===== config.mk =====
export PLATFORM = asap7
export DESIGN_NAME = pc_unit
export DESIGN_NICKNAME = d
export VERILOG_FILES = /design/src/rtl/pc_unit.sv
export SDC_FILE = /design/constraint.sdc
export NUM_CORES = 1
export LEC_CHECK = 0
export BUFFER_PORTS_ARGS = -buffer_cell BUFx2_ASAP7_75t_R
export CAP_MARGIN = 20
export CORE_AREA = 1 1 12.7 12.9
export CORNER = BC
export CTS_CLUSTER_SIZE = 40
export DETAILED_ROUTE_END_ITERATION = 6
export DIE_AREA = 0 0 13.7 13.9
export GPL_TIMING_DRIVEN = 1
export PLACE_DENSITY_LB_ADDON = 0.12
export RECOVER_POWER = 100
export SYNTH_ARGS = -nofsm -noshare
export SYNTH_HDL_FRONTEND = slang
export SYNTH_SLANG_ARGS = --single-unit

===== constraint.sdc =====
# times in ps, capacitances in fF
create_clock -name clk -period 310 [get_ports clk]
set_clock_uncertainty 20 [all_clocks]
set_input_delay 31 -clock clk [delete_from_list [all_inputs] [get_ports clk]]
set_output_delay 31 -clock clk [all_outputs]
set_load 1 [all_outputs]

===== src/rtl/pc_unit.sv =====
// Program-counter unit for the pipelined MIPS core: boot cycle, stall hold,
// prioritised redirects and capture of a redirect arriving during a stall.
// Optional misaligned-target trap is enabled with `define PC_ALIGN_CHECK_EN.
//
// state | meaning
// ------+------------------------------------------------------------
// BOOT  | first cycle after reset, pc = RESET_VEC not yet fetchable
// RUN   | normal fetch: sequential advance or live redirect
// PEND  | stalled with a captured redirect target waiting in pend_tgt
module pc_unit #(
  parameter int              WORD      = 32,
  parameter logic [WORD-1:0] RESET_VEC = 32'h0000_0000,
  parameter logic [WORD-1:0] EXC_VEC   = 32'h8000_0180,
  parameter int              INC       = 4
) (
  input  logic            clk,
  input  logic            rst_n,
  input  logic            stall,
  input  logic            br_taken,
  input  logic [WORD-1:0] br_target,
  input  logic            jmp_taken,
  input  logic [WORD-1:0] jmp_target,
  input  logic            exc_req,
  output logic [WORD-1:0] pc,
  output logic [WORD-1:0] pc_plus,
  output logic            pc_valid,
  output logic            redirect,
  output logic            pending,
  output logic            misalign
);

  typedef enum logic [1:0] {
    BOOT = 2'd0,
    RUN  = 2'd1,
    PEND = 2'd2
  } state_t;

  state_t          state, state_nxt;
  logic [WORD-1:0] pend_tgt, pend_tgt_nxt;
  logic [WORD-1:0] pc_nxt;
  logic            pc_valid_nxt, redirect_nxt, misalign_nxt;
  logic            exc_load, tgt_load;
  logic [WORD-1:0] load_addr;

  assign pc_plus = pc + WORD'(INC);
  assign pending = (state == PEND);

  always_ff @(posedge clk or negedge rst_n) begin
    if (!rst_n) begin
      state    <= BOOT;
      pc       <= RESET_VEC;
      pc_valid <= 1'b0;
      redirect <= 1'b0;
      misalign <= 1'b0;
      pend_tgt <= '0;
    end else begin
      state    <= state_nxt;
      pc       <= pc_nxt;
      pc_valid <= pc_valid_nxt;
      redirect <= redirect_nxt;
      misalign <= misalign_nxt;
      pend_tgt <= pend_tgt_nxt;
    end
  end

  // Select what happens this edge; the actual pc load is resolved below.
  always_comb begin
    state_nxt    = state;
    pend_tgt_nxt = pend_tgt;
    pc_valid_nxt = pc_valid;
    exc_load     = 1'b0;
    tgt_load     = 1'b0;
    load_addr    = '0;
    unique case (state)
      BOOT: begin
        pc_valid_nxt = 1'b1;
        state_nxt    = RUN;
        exc_load     = exc_req;
      end
      RUN: begin
        if (exc_req) begin
          exc_load = 1'b1;
        end else if (stall) begin
          if (br_taken) begin
            pend_tgt_nxt = br_target;
            state_nxt    = PEND;
          end else if (jmp_taken) begin
            pend_tgt_nxt = jmp_target;
            state_nxt    = PEND;
          end
        end else if (br_taken) begin
          tgt_load  = 1'b1;
          load_addr = br_target;
        end else if (jmp_taken) begin
          tgt_load  = 1'b1;
          load_addr = jmp_target;
        end
      end
      PEND: begin
        if (exc_req) begin
          exc_load     = 1'b1;
          pend_tgt_nxt = '0;
          state_nxt    = RUN;
        end else if (stall) begin
          // A younger jump is squashed by the pending redirect; a newer branch wins.
          if (br_taken) pend_tgt_nxt = br_target;
        end else begin
          tgt_load     = 1'b1;
          load_addr    = br_taken ? br_target : pend_tgt;
          pend_tgt_nxt = '0;
          state_nxt    = RUN;
        end
      end
      default: begin
        state_nxt = BOOT;
      end
    endcase
  end

  always_comb begin
    redirect_nxt = 1'b0;
    misalign_nxt = 1'b0;
    pc_nxt       = pc;
    if (exc_load) begin
      pc_nxt       = EXC_VEC;
      redirect_nxt = 1'b1;
    end else if (tgt_load) begin
      redirect_nxt = 1'b1;
`ifdef PC_ALIGN_CHECK_EN
      if (load_addr[1:0] != 2'b00) begin
        pc_nxt       = EXC_VEC;
        misalign_nxt = 1'b1;
      end else begin
        pc_nxt = load_addr;
      end
`else
      pc_nxt = load_addr & ~WORD'(3);
`endif
    end else if (state == RUN && !stall) begin
      pc_nxt = pc_plus;
    end
  end

endmodule


After elaboration in Yosys (flattened, before gate mapping)
Cells that the tools add are included. W data, S select, Z words.

$add $sub $neg: 1. Reductions and logical operators: 8. Muxes and demuxes: 36. Equality and inequality tests: 6.

Operators by type and width (number): $mux W32 (16); $pmux W32 S2 (2); $add A32 B3 Y32 const B (1); $mux W2 (6); $mux W1 (9); $reduce_and A4 Y1 (2); $ne A3 B3 Y1 const B (2); $pmux W2 S3 (1); $ne A2 B2 Y1 const B (2); $pmux W1 S2 (2); $reduce_bool A3 Y1 (1); $eq A2 B1 Y1 const B (1); $eq A2 B2 Y1 const B (1); $logic_not A2 Y1 (1); $reduce_bool A2 Y1 (1); $reduce_or A2 Y1 (1); $logic_and A1 B1 Y1 (1); $logic_not A1 Y1 (1).

Bits of input ports: 70. Register bits after elaboration: 68. Word-level logic and storage cells: 56. Output and inout bits: 68.

Logic depth before layout (Yosys ltp)
Gate-level depths: netlist of run 1.

Depth in word-level cells: 7. Depth in mapped cells: 10. Mapped depth without buffers: 7.

Worst setup path before layout of run 1
OpenSTA, ideal clock, no wires.

Path kind: register to register. Start: reg pc[2]. End: reg pc[27]. Clock period less this slack: 284.4 ps. Data required time: 284.1 ps. Library setup time: 5.9 ps. Cell stages (with the launch flop): 9. Buffers on the path: 2. Slack: 25.6 ps. Arrival: 258.5 ps. Cell sequence: DFFASRHQNx1 > OR5x2 > OR3x1 > BUFx6f > OR3x1 > BUFx6f > OR4x1 > XNOR2x1 > AO222x2.

Cells in the longest elaborated chain, start to end: 4.

Ends and longest elaborated chain: start: declaration (line 24) `output logic [WORD-1:0] pc,`; start signal: assignment (line 58) `pc <= pc_nxt;`; $add A32 B3 Y32 (line 45) `assign pc_plus = pc + WORD'(INC);`; net pc_plus[27] (line 25) `output logic [WORD-1:0] pc_plus,`; $mux W32 (line 139) `end else if (state == RUN && !stall) begin`; $mux W32 (line 127) `end else if (tgt_load) begin`; $mux W32 (line 124) `if (exc_load) begin`.

The timed path passes the listed nets, and every way through them passes these cells. The select of a mux whose other input is x is not followed. A chain may end at the register's enable or synchronous reset.

Final worst setup path of run 1
Start: reg pc[3]. End: out pc_plus[28].

Cells in the longest elaborated chain, start to end: 1.

Ends and longest elaborated chain (line): $add A32 B3 Y32 (45); end: declaration (25).

No other way between the ends.

==> impl_summary.txt, run 1 <==
----------------------------------------------------
[Run status]
  Outcome ... finished, violations left
  Violations in the final reports ... negative setup slack

[Clock network]
  CTS Sinks ... 64
  Clock tree from TritonCTS ... built
  Post-CTS clock slew at the launch and capture registers of the worst setup and hold paths ... 17 ps
  Number of CTS-inserted buffers ... 9
  Largest buffer count on any clock path ... 2
  Insertion delay to the later sink of the worst-skew pair ... around 47 ps
  Buffer cell driving the clock tree root ... BUFx4_ASAP7_75t_R
  Maximum level of the CTS H-tree ... 3

[Timing]
  Final Hold Violating Endpoints ... 0
  F_max ... between 3 and 4 GHz
  Final-report setup violation count ... 5
  Remaining max-slew budget at the tightest pin ... 59.6%
  Setup WS post-layout ... -3.36 ps
  Setup repair after global routing missed its margin ... yes
  Final critical path time including I/O delays and setup ... 313 ps
  Pin slew with the least headroom to its limit ... between 100 and 150 ps
  Max-slew violation count ... 0
  Portion of the clock cycle consumed by the worst path in the final layout ... 101%
  Final TNS setup ... -13.2 ps

[Cells and area]
  Most used cells in the layout excluding fill and tap cells ... BUFx2_ASAP7_75t_R, AO21x1_ASAP7_75t_R, INVx1_ASAP7_75t_R
  Growth of design area from synthesis to finish ... 21.1%
  Antenna cell count ... 0
  Most frequent standard cell in the layout excluding fill and tap cells ... BUFx2_ASAP7_75t_R
  Core occupancy in the finished layout ... approximately two thirds
  Share of post-route cells with drive strength above 1 ... approximately two fifths
  Count of placed standard cells in the final layout, fillers left out ... roughly 900
  Nets ... 877

[GRT]
  Global routing usage on M2 ... 31.1%
  Busiest metal layer after global routing ... M2
  Global-route congestion overflow total ... 0
  All-Layer GR Usage ... 13.2%
  M3 demand-to-capacity share in global routing ... 25.6%
  Via count of the first global-routing pass ... ~6400
  Global-route wire length before repair ... around 3200 um
  Maximum number of pins on one net before global-route repair ... 57
  M4 track demand over resource in global routing ... approximately 3.5%

[Floorplanning]
  Die height ... between 10 and 15 um
  Number of standard-cell rows in the floorplan ... 43
  Effective utilization at floorplan ... a little under three fifths
  Chip Width ... approximately 14 um
  Core Box Area ... ~140 um2
  Top-level port count ... approximately 140
  Overall die area ... between 150 and 200 um2

[Worst setup path]
  Worst r2r src ... state[0]$_DFFE_PN0P_
  Internal reg-to-reg setup slack ... approximately 3.1 ps
  Worst Setup End Kind ... output pin
  Maximum fanout along the worst path ... 7
  Cells along the critical path ... OR5x2, OR3x2, OR3x1, BUFx6f, NOR2x2, XNOR2x2, BUFx3
  Data arrival, critical path ... between 200 and 300 ps
  Required time worst endpoint ... about 260 ps
  CP peak stage delay ... roughly 43 ps
  Kind of critical path ... reg -> out
  Endpoint of the worst register-to-register path ... pend_tgt[14]$_DFFE_PN0P_
  R2R depth ... 5
  Crit path max-delay cell type ... DFFASRHQNx1_ASAP7_75t_R
  CP Launch Type ... flip-flop

[Detailed routing]
  Final Routed Wirelength ... 2100 um
  Via/cell ratio ... around 7.9
  Count of vias placed by the detailed router ... 7068
  ANT nets after route ... 0
  Average wire per standard cell ... between 2 and 2.5 um
  Initial DRC count ... ~220
  Remaining DRCs ... 0
  Initial DRT Pass Iterations ... 4

[Placed design]
  HPWL Detailed ... ~1500 um
  Number of buffers inserted by port buffering ... ~130
  Total placed cells including tap cells ... 856
  GPL Wtd Cong ... 0.587
  DP Worst Slack ... between 15 and 20 ps

[Synthesis]
  Number of warning messages in the yosys log ... 1
  Post-Syn Area per Cell ... between 0.1 and 0.15 um2
  Post-synthesis cell area ... around 75 um2
  Area contributors post-synth ... DFFASRHQNx1_ASAP7_75t_R, AO21x1_ASAP7_75t_R, AND3x1_ASAP7_75t_R
  Library cell with the largest summed area after synthesis ... DFFASRHQNx1_ASAP7_75t_R
  Count of unique library cells instantiated by Yosys ... 38
  Sequential element share of the synthesized area ... around a third
  Cell count after synthesis ... around 610
  Top cell type's share of synthesized area ... 32.3%
  Flip-flop and latch count after synthesis ... 64

[Power and ir drop]
  VDD IR max ... 0.00380 V
  Pwr dens ... between 10000 and 15000 nW/um2
  Static Leakage ... around 53 nW
  Sum of internal, switching and leakage power ... approximately 940 uW

[Hold path]
  Worst hold path class ... in -> reg
  Min-Delay Endpoint ... state[0]$_DFFE_PN0P_
  Number of instances on the worst hold path ... 4
  Hold Startpoint ... jmp_taken

[Run]
  Max_cap viols ... 0

----------------------------------------------------
worst max-delay path by stage:
stage	startpoint	to	cells past startpoint
3_5_place_dp	state[0]$_DFFE_PN0P_	pend_tgt[27]$_DFFE_PN0P_	5
4_1_cts	pc[19]$_DFFE_PN0P_	pc_plus[27]	6
5_1_grt	pc[18]$_DFFE_PN0P_	pc_plus[28]	7
6_report	pc[3]$_DFFE_PN0P_	pc_plus[28]	7
2_1_floorplan	pc[2]$_DFFE_PN0P_	pc[27]$_DFFE_PN0P_	8
3_3_place_gp	state[0]$_DFFE_PN0P_	pend_tgt[30]$_DFFE_PN0P_	5
per-layer routing:
metal,vias up,wire length (um)
M5,2,86
M2,3732,708
M7,-,0
M4,94,323
M6,0,0
M1,2501,-
M3,739,981
area by class of cell:
| class | instances | area (um2) |
|---|---|---|
| fill | 762 | 44.5 |
| multi-input combinational | 429 | 43.9 |
| sequential | 64 | 24.3 |
| timing repair buffer | 168 | 12.7 |
| tie | 69 | 3.02 |
| inverter | 66 | 2.89 |
| tap | 86 | 2.51 |
| clock buffer | 14 | 1.55 |
| clock inverter | 2 | 0.146 |
flip-flops by register name (all words and copies together), names as in the netlist:
signal / count
state: 2
pend_tgt: 30
pc: 30
redirect: 1
pc_valid: 1
cells by family (layout without fill, tap and decap cells):
logic type      after synthesis  in the layout  synth area share (%)
other cells                   2             69                 0.116
flops                        64             64                  32.3
buf+inv                     119            250                  9.41
compound gates              255            255                  35.0
simple gates                154            154                  18.9
xor+xnor                     20             20                  4.29
repair_timing:
| action | 4_1_cts | 5_1_grt |
|---|---|---|
| endpoints found under the hold margin | 44 | 0 |
| endpoints found under the setup margin | 14 | 10 |
| setup buffers | 7 | 7 |
| pin swaps | 7 | 8 |
| hold buffers | 12 | 0 |
| resized for setup | 10 | 1 |
synthesized netlist by cell type:
| cell | instances |
|---|---|
| XOR2x2_ASAP7_75t_R | 1 |
| OR4x2_ASAP7_75t_R | 3 |
| NAND2x1_ASAP7_75t_R | 12 |
| OA211x2_ASAP7_75t_R | 27 |
| NOR3x1_ASAP7_75t_R | 1 |
| XNOR2x2_ASAP7_75t_R | 18 |
| AO22x1_ASAP7_75t_R | 7 |
| AND3x1_ASAP7_75t_R | 50 |
| OA22x2_ASAP7_75t_R | 1 |
| AOI22x1_ASAP7_75t_R | 2 |
| OR3x2_ASAP7_75t_R | 1 |
| OR4x1_ASAP7_75t_R | 4 |
| OR2x2_ASAP7_75t_R | 10 |
| AO21x1_ASAP7_75t_R | 137 |
| DFFASRHQNx1_ASAP7_75t_R | 64 |
| AND2x2_ASAP7_75t_R | 32 |
| OR2x4_ASAP7_75t_R | 7 |
| AO221x1_ASAP7_75t_R | 13 |
| BUFx6f_ASAP7_75t_R | 4 |
| TIEHIx1_ASAP7_75t_R | 1 |
| OR5x2_ASAP7_75t_R | 1 |
| BUFx4_ASAP7_75t_R | 1 |
| AO32x1_ASAP7_75t_R | 15 |
| OA21x2_ASAP7_75t_R | 33 |
| NOR2x1_ASAP7_75t_R | 15 |
| OR3x1_ASAP7_75t_R | 9 |
| AO33x2_ASAP7_75t_R | 1 |
| OR3x4_ASAP7_75t_R | 4 |
| AOI21x1_ASAP7_75t_R | 6 |
| AOI211x1_ASAP7_75t_R | 2 |
| XNOR2x1_ASAP7_75t_R | 1 |
| BUFx2_ASAP7_75t_R | 48 |
| AND4x1_ASAP7_75t_R | 4 |
| OAI21x1_ASAP7_75t_R | 6 |
| INVx1_ASAP7_75t_R | 66 |
| TIELOx1_ASAP7_75t_R | 1 |
| OR5x1_ASAP7_75t_R | 1 |
| AO222x2_ASAP7_75t_R | 5 |
worst max-delay path: cells and delay by family (launching register included):
family | cells | cell delay (ps)
buf+inv | 2 | 31
flops | 1 | 43
simple gates | 4 | 112
xor+xnor | 1 | 25
stage by stage:
stage | hold WS (ps) | area (um2)
6_report | 3.70 | 91.0
5_1_grt | 2.27 | 91.0
4_1_cts | 2.42 | 90.6
3_5_place_dp | 26.4 | 87.1
3_3_place_gp | 26.3 | 87.1
2_1_floorplan | -5.90 | 78.1
where the power goes:
part           switching, mW  internal, mW  leakage (nW)  total (mW)
clock network          0.120         0.121          1.29       0.241
registers             0.0290         0.312          7.05       0.341
logic                  0.189         0.174          44.3       0.363
total                  0.338         0.606          52.6       0.945
Note: power is estimated with default switching activity, not from simulation.
==> run 2, diff against run 1 <==
--- a/config.mk
+++ b/config.mk
@@ -19,2 +19,3 @@
 export SYNTH_HDL_FRONTEND = slang
 export SYNTH_SLANG_ARGS = --single-unit
+export TNS_END_PERCENT = 50
--- a/constraint.sdc
+++ b/constraint.sdc
@@ -4,3 +4,3 @@
 set_input_delay 31 -clock clk [delete_from_list [all_inputs] [get_ports clk]]
 set_output_delay 31 -clock clk [all_outputs]
-set_load 1 [all_outputs]
+set_load 5 [all_outputs]
==> run 2 against run 1 <==
Largest cell class unchanged. Cell area is 0.42% higher. Maximum frequency is 1.6% lower. Combinational power is 10% higher. Largest power group unchanged. The run still ends with negative setup slack unresolved. Clock-buffer cell count stayed put. Sequential power hardly changed. Power is 3.8% higher. Routed wire length is 0.14% lower. Clock power hardly changed. Sequential cell count stayed put.
==> impl_summary.txt, run 2 (synthesized netlist as in run 1, its figures left out) <==
----------------------------------------------------
[GRT]
  All-Layer GR Usage ... 13.3% (+0.061 points)
  Via count of the first global-routing pass ... 6296 (-1.7%)
  Global-route congestion overflow total ... 0 (unchanged)
  Global-route wire length before repair ... 3240 um (-0.19%)
  Maximum number of pins on one net before global-route repair ... 57 (unchanged)

[Worst setup path]
  Worst r2r src ... state[0]$_DFFE_PN0P_
  CP peak stage delay ... 44 ps (about the same)
  Buffering stage count on the worst path with inverters included ... 1 (-1)
  R2R depth ... 7 (+2)
  Worst Setup End Kind ... output pin
  Endpoint of the worst register-to-register path ... pend_tgt[26]$_DFFE_PN0P_
  CP Launch Type ... flip-flop
  Kind of critical path ... reg -> out
  Required time worst endpoint ... 259 ps (about the same)
  Maximum fanout along the worst path ... 6 (-1)
  Internal reg-to-reg setup slack ... 10 ps (+7 ps)
  Crit path max-delay cell type ... DFFASRHQNx1_ASAP7_75t_R
  Cells along the critical path ... OR5x2, OR3x2, OR3x1, OR4x1, XNOR2x1, BUFx3
  Top Family by Delay on Critical Path ... simple AND/OR/NAND/NOR gates
  Data arrival, critical path ... 268 ps (+5 ps)

[Detailed routing]
  Initial DRT Pass Iterations ... 5 (+1)
  Average wire per standard cell ... 2.33 um (-0.25%)
  Via/cell ratio ... 7.78 (-1.2%)
  ANT nets after route ... 0 (unchanged)
  Initial DRC count ... 180 (-17%)
  Count of vias placed by the detailed router ... 6993 (-1.1%)
  Final Routed Wirelength ... 2100 um (-0.14%)
  Remaining DRCs ... 0 (unchanged)

[Placed design]
  HPWL Detailed ... 1480 um (+0.56%)
  DP Worst Slack ... 12.8 ps (-5.27 ps)
  GPL Wtd Cong ... 0.592 (+0.92%)
  Number of buffers inserted by port buffering ... 128 (unchanged)

[Run status]
  Violations in the final reports ... negative setup slack
  Outcome ... finished, violations left

[Timing]
  Remaining max-slew budget at the tightest pin ... 60.3% (+0.71 points)
  Pin slew with the least headroom to its limit ... 127 ps (-2.26 ps)
  Setup WS post-layout ... -8.54 ps (-5.19 ps)
  Setup repair after global routing missed its margin ... yes
  F_max ... 3.14 GHz (-1.6%)
  Max-slew violation count ... 0 (unchanged)
  Final Hold Violating Endpoints ... 0 (unchanged)
  Final-report setup violation count ... 6 (+1)
  Portion of the clock cycle consumed by the worst path in the final layout ... 103% (+1.7 points)
  Final critical path time including I/O delays and setup ... 319 ps (+5.19 ps)

[Cells and area]
  Share of post-route cells with drive strength above 1 ... 41.0% (+0.073 points)
  Most used cells in the layout excluding fill and tap cells ... BUFx2_ASAP7_75t_R, AO21x1_ASAP7_75t_R, INVx1_ASAP7_75t_R
  Nets ... 878 (+0.11%)
  Antenna cell count ... 0 (unchanged)
  Growth of design area from synthesis to finish ... 21.6%
  Largest registers ... pc x30, pend_tgt x30, state x2
  Most frequent standard cell in the layout excluding fill and tap cells ... BUFx2_ASAP7_75t_R
  Number of fill cells in the layout ... 741 (-2.8%)

[Floorplanning]
  Chip Width ... 13.7 um (unchanged)
  Core Box Area ... 135 um2 (unchanged)
  Number of standard-cell rows in the floorplan ... 43 (unchanged)
  Overall die area ... 190 um2 (unchanged)
  Effective utilization at floorplan ... 55.5% (unchanged)
  Die height ... 13.9 um (unchanged)
  Top-level port count ... 138 (unchanged)

[Power and ir drop]
  VDD IR max ... 0.00374 V (-1.6%)
  Sum of internal, switching and leakage power ... 981 uW (+3.8%)
  Static Leakage ... 53.2 nW (+1.1%)
  Pwr dens ... 10700 nW/um2 (+3.4%)

[Clock network]
  Number of CTS-inserted buffers ... 9 (unchanged)
  CTS Sinks ... 64 (unchanged)
  Insertion delay to the later sink of the worst-skew pair ... 47 ps (about the same)
  Maximum level of the CTS H-tree ... 3 (unchanged)
  Clock tree from TritonCTS ... built
  Post-CTS clock slew at the launch and capture registers of the worst setup and hold paths ... 17 ps (about the same)
  Largest buffer count on any clock path ... 2 (unchanged)
  Buffer cell driving the clock tree root ... BUFx4_ASAP7_75t_R

[Hold path]
  Number of instances on the worst hold path ... 5 (+1)
  Hold Startpoint ... br_target[17]
  Min-Delay Endpoint ... pend_tgt[17]$_DFFE_PN0P_
  Worst hold path class ... in -> reg

[Run]
  Max_cap viols ... 0 (unchanged)

----------------------------------------------------
-- run 2: worst register-to-register path, stage by stage, from the launching register on --
cell,delay [ps]
DFFASRHQNx1_ASAP7_75t_R,61
NAND2x1_ASAP7_75t_R,19
INVx1_ASAP7_75t_R,33
BUFx2_ASAP7_75t_R,41
AO21x1_ASAP7_75t_R,22
BUFx2_ASAP7_75t_R,34
OA211x2_ASAP7_75t_R,48
AO21x1_ASAP7_75t_R,17
-- run 2: through the flow --
step / hold WS [ps] / std cells / cell area, um2 / utilization (%) / TNS (ps)
after detailed placement: 26.4 / 859 / 87.3 / 64.5 / 0
after CTS: 1.37 / 895 / 91.2 / 67.4 / -40.9
after global routing: 1.52 / 899 / 91.3 / 67.5 / -82.5
after global placement: 26.1 / 859 / 87.3 / 64.5 / 0
after floorplan: -5.90 / 681 / 78.1 / - / -1.03
final: 2.68 / 899 / 91.3 / 67.5 / -33.9
-- run 2: area by class of cell --
cell class	count	area (um2)	area share, %
tie cells	69	3.02	3.30
repair buffers	169	13.1	14.3
clock buffers	14	1.55	1.69
flip-flops and latches	64	24.3	26.6
clock inverters	2	0.146	0.160
multi-input cells	429	43.9	48.1
inverters	66	2.89	3.16
well taps	86	2.51	2.75
-- run 2: worst max path at each step --
stage,from,end,depth (start not counted)
2_1_floorplan,pc[2]$_DFFE_PN0P_,pc[27]$_DFFE_PN0P_,8
3_3_place_gp,pc[5]$_DFFE_PN0P_,pc_plus[31],7
3_5_place_dp,pc[5]$_DFFE_PN0P_,pc_plus[31],7
4_1_cts,pc[12]$_DFFE_PN0P_,pc_plus[27],6
5_1_grt,pc[3]$_DFFE_PN0P_,pc_plus[27],6
6_report,pc[6]$_DFFE_PN0P_,pc_plus[27],6
-- run 2: power by group --
part           internal [mW]  switching, mW
clock                  0.121          0.119
sequential             0.312         0.0283
combinational          0.177          0.224
-- run 2: per-layer routing --
metal  vias up  track usage, %  routed length (um)
M1        2503               -                   -
M2        3670            32.1                 717
M3         727            25.2                 981
M4          93            3.55                 316
M5           0            4.32                  80
M6           0               0                   0
M7           -               0                   0
-- run 2: timing repair --
item	4_1_cts	5_1_grt
endpoints found under the hold margin	46	0
pin swaps	6	7
resized for setup	22	2
hold buffers	12	0
endpoints found under the setup margin	17	14
setup buffers	8	4
==> run 3, diff against run 2 <==
Settings changed: ABC_CLOCK_PERIOD_IN_PS set to 310, RECOVER_POWER 100 to 25, SLEW_MARGIN set to 30.
==> run 3 against run 2 <==
The flow still finishes with violations (negative setup slack). Combinational power barely moved. Final cell count stayed put. Sequential share of layout area is 0.055 points lower. Largest cell class unchanged.
==> impl_summary.txt, run 3 (synthesized netlist as in run 1, its figures left out) <==
----------------------------------------------------
[Clock network]
  Largest buffer count on any clock path ... 2 (unchanged)
  Maximum level of the CTS H-tree ... 3 (unchanged)
  Buffer cell driving the clock tree root ... BUFx4_ASAP7_75t_R
  Post-CTS clock slew at the launch and capture registers of the worst setup and hold paths ... 17 ps (about the same)
  Clock tree from TritonCTS ... built
  Insertion delay to the later sink of the worst-skew pair ... 47 ps (about the same)
  Number of CTS-inserted buffers ... 9 (unchanged)
  CTS Sinks ... 64 (unchanged)

[Detailed routing]
  Count of vias placed by the detailed router ... 7007 (+0.20%)
  Initial DRC count ... 176 (-2.2%)
  Total length of routed M3 wires ... 983 um (+0.20%)
  Remaining DRCs ... 0 (unchanged)
  Total M4 wirelength after detailed routing ... 319 um (+0.95%)
  Initial DRT Pass Iterations ... 4 (-1)
  Average wire per standard cell ... 2.34 um (+0.29%)
  Final Routed Wirelength ... 2100 um (+0.29%)
  Via/cell ratio ... 7.79 (+0.20%)
  ANT nets after route ... 0 (unchanged)
  Sum of routed wire segments on M2 ... 717 um (unchanged)

[GRT]
  M4 track demand over resource in global routing ... 3.55% (unchanged)
  Maximum number of pins on one net before global-route repair ... 57 (unchanged)
  Via count of the first global-routing pass ... 6296 (unchanged)
  Busiest metal layer after global routing ... M2
  Global routing usage on M2 ... 32.1% (unchanged)
  Global-route congestion overflow total ... 0 (unchanged)
  Global-route wire length before repair ... 3240 um (unchanged)
  All-Layer GR Usage ... 13.3% (unchanged)
  M3 demand-to-capacity share in global routing ... 25.2% (unchanged)

[Placed design]
  HPWL Detailed ... 1480 um (unchanged)
  DP Worst Slack ... 12.8 ps (unchanged)
  GPL Wtd Cong ... 0.592 (unchanged)
  Number of buffers inserted by port buffering ... 128 (unchanged)

[Floorplanning]
  Overall die area ... 190 um2 (unchanged)
  Number of standard-cell rows in the floorplan ... 43 (unchanged)
  Die height ... 13.9 um (unchanged)
  Effective utilization at floorplan ... 55.5% (unchanged)
  Core Box Area ... 135 um2 (unchanged)
  Chip Width ... 13.7 um (unchanged)
  Top-level port count ... 138 (unchanged)

[Power and ir drop]
  Power dissipated by switching net loads ... 372 uW (+0.21%)
  VDD IR max ... 0.00376 V (+0.42%)
  Register share of total power ... 34.7% (about the same)
  Pwr dens ... 10700 nW/um2 (about the same)
  Clock network power share ... 24.4% (about the same)
  Internal Power ... 611 uW (+0.20%)
  Switching Share ... 37.8% (about the same)
  Static Leakage ... 53.6 nW (+0.88%)
  Logic gate share of total power ... 40.9% (about the same)

[Worst setup path]
  CP Launch Type ... flip-flop
  CP peak stage delay ... 47 ps (+4 ps)
  Cells along the critical path ... OR3x4, OR5x1, OR3x1, OR4x1, XNOR2x1, BUFx3
  Crit path max-delay cell type ... DFFASRHQNx1_ASAP7_75t_R
  R2R depth ... 7 (unchanged)
  Worst setup path endpoint ... pc_plus[27]
  Maximum fanout along the worst path ... 3 (-3)
  Worst r2r src ... state[0]$_DFFE_PN0P_
  Internal reg-to-reg setup slack ... 31 ps (+21 ps)
  Data arrival, critical path ... 267 ps (about the same)
  Kind of critical path ... reg -> out
  Required time worst endpoint ... 259 ps (about the same)
  Endpoint of the worst register-to-register path ... pc[31]$_DFFE_PN0P_
  Worst Setup End Kind ... output pin
  Setup crit start ... pc[17]$_DFFE_PN0P_

[Cells and area]
  Nets ... 878 (unchanged)
  Most used cells in the layout excluding fill and tap cells ... AO21x1_ASAP7_75t_R, BUFx2_ASAP7_75t_R, INVx1_ASAP7_75t_R
  Growth of design area from synthesis to finish ... 21.8%
  Antenna cell count ... 0 (unchanged)
  Share of post-route cells with drive strength above 1 ... 41.0% (unchanged)
  Most frequent standard cell in the layout excluding fill and tap cells ... AO21x1_ASAP7_75t_R
  Largest registers ... pc x30, pend_tgt x30, state x2

[Timing]
  Final critical path time including I/O delays and setup ... 318 ps (-0.565 ps)
  Final-report setup violation count ... 6 (unchanged)
  Setup repair after global routing missed its margin ... yes
  Pin slew with the least headroom to its limit ... 127 ps (+0.455 ps)
  Max-slew violation count ... 0 (unchanged)
  Hold slack ... 2.81 ps (+0.131 ps)
  Portion of the clock cycle consumed by the worst path in the final layout ... 103% (-0.18 points)
  Final Hold Violating Endpoints ... 0 (unchanged)
  F_max ... 3.14 GHz (+0.18%)
  Setup WS post-layout ... -7.98 ps (+0.565 ps)
  Remaining max-slew budget at the tightest pin ... 60.2% (-0.14 points)

[Hold path]
  Worst hold path class ... in -> reg
  Number of instances on the worst hold path ... 5 (unchanged)

[Run status]
  Outcome ... finished, violations left
  Violations in the final reports ... negative setup slack

[Run]
  Max_cap viols ... 0 (unchanged)

----------------------------------------------------
==> run 3: worst min-delay path by stage <==
stage | slack, ps | to | startpoint
2_1_floorplan | -6 | pc[10]$_DFFE_PN0P_ | rst_n
3_3_place_gp | 26 | pc_valid$_DFFE_PN0P_ | pc_valid$_DFFE_PN0P_
3_5_place_dp | 26 | pc_valid$_DFFE_PN0P_ | pc_valid$_DFFE_PN0P_
4_1_cts | 1 | pend_tgt[17]$_DFFE_PN0P_ | br_target[17]
5_1_grt | 2 | pend_tgt[17]$_DFFE_PN0P_ | br_target[17]
6_report | 3 | pend_tgt[17]$_DFFE_PN0P_ | br_target[17]
==> run 3: critical path, delay by kind of cell, from the launching register on <==
kind | cells | cell delay (ps)
xor+xnor | 1 | 19
buf+inv | 1 | 18
flops | 1 | 47
simple gates | 4 | 134
==> run 3: power by group through the flow <==
stage	clock network (mW)	logic, mW	registers [mW]
after floorplan	0	0.306	0.346
after global placement	0	0.382	0.347
after detailed placement	0	0.386	0.347
after CTS	0.240	0.398	0.340
after global routing	0.250	0.417	0.343
final	0.240	0.402	0.341
==> run 3: per-stage QoR <==
stage | cell area [um2] | instances | TNS [ps] | total power [mW] | utilization [%]
after floorplan | 78.1 | 681 | -1.03 | 0.652 | -
after global placement | 87.3 | 859 | 0 | 0.729 | 64.5
after detailed placement | 87.3 | 859 | 0 | 0.734 | 64.5
after CTS | 91.2 | 895 | -40.9 | 0.978 | 67.4
after global routing | 91.5 | 899 | -82.5 | 1.01 | 67.6
final | 91.5 | 899 | -30.6 | 0.983 | 67.6
==> run 3: what timing repair did <==
| item | in CTS | in global routing |
|---|---|---|
| hold endpoints to repair | 46 | 0 |
| setup endpoints to repair | 17 | 14 |
| hold buffers | 12 | 0 |
| gates cloned | 0 | 0 |
| setup buffers | 8 | 4 |
| gates resized for setup | 22 | 2 |
| pin swaps | 6 | 7 |
==> run 3: area by class of cell <==
type | instances | area, um2
Multi-Input combinational cell | 429 | 43.9
Fill cell | 738 | 43.9
Sequential cell | 64 | 24.3
Timing Repair Buffer | 169 | 13.3
Tie cell | 69 | 3.02
Inverter | 66 | 2.89
Tap cell | 86 | 2.51
Clock buffer | 14 | 1.55
Clock inverter | 2 | 0.146
==> run 3: routing by layer <==
metal	vias to the layer above	part of all wire, %
M7	-	0
M6	0	0
M5	0	3.9
M4	90	15
M3	733	47
M2	3681	34
M1	2503	-
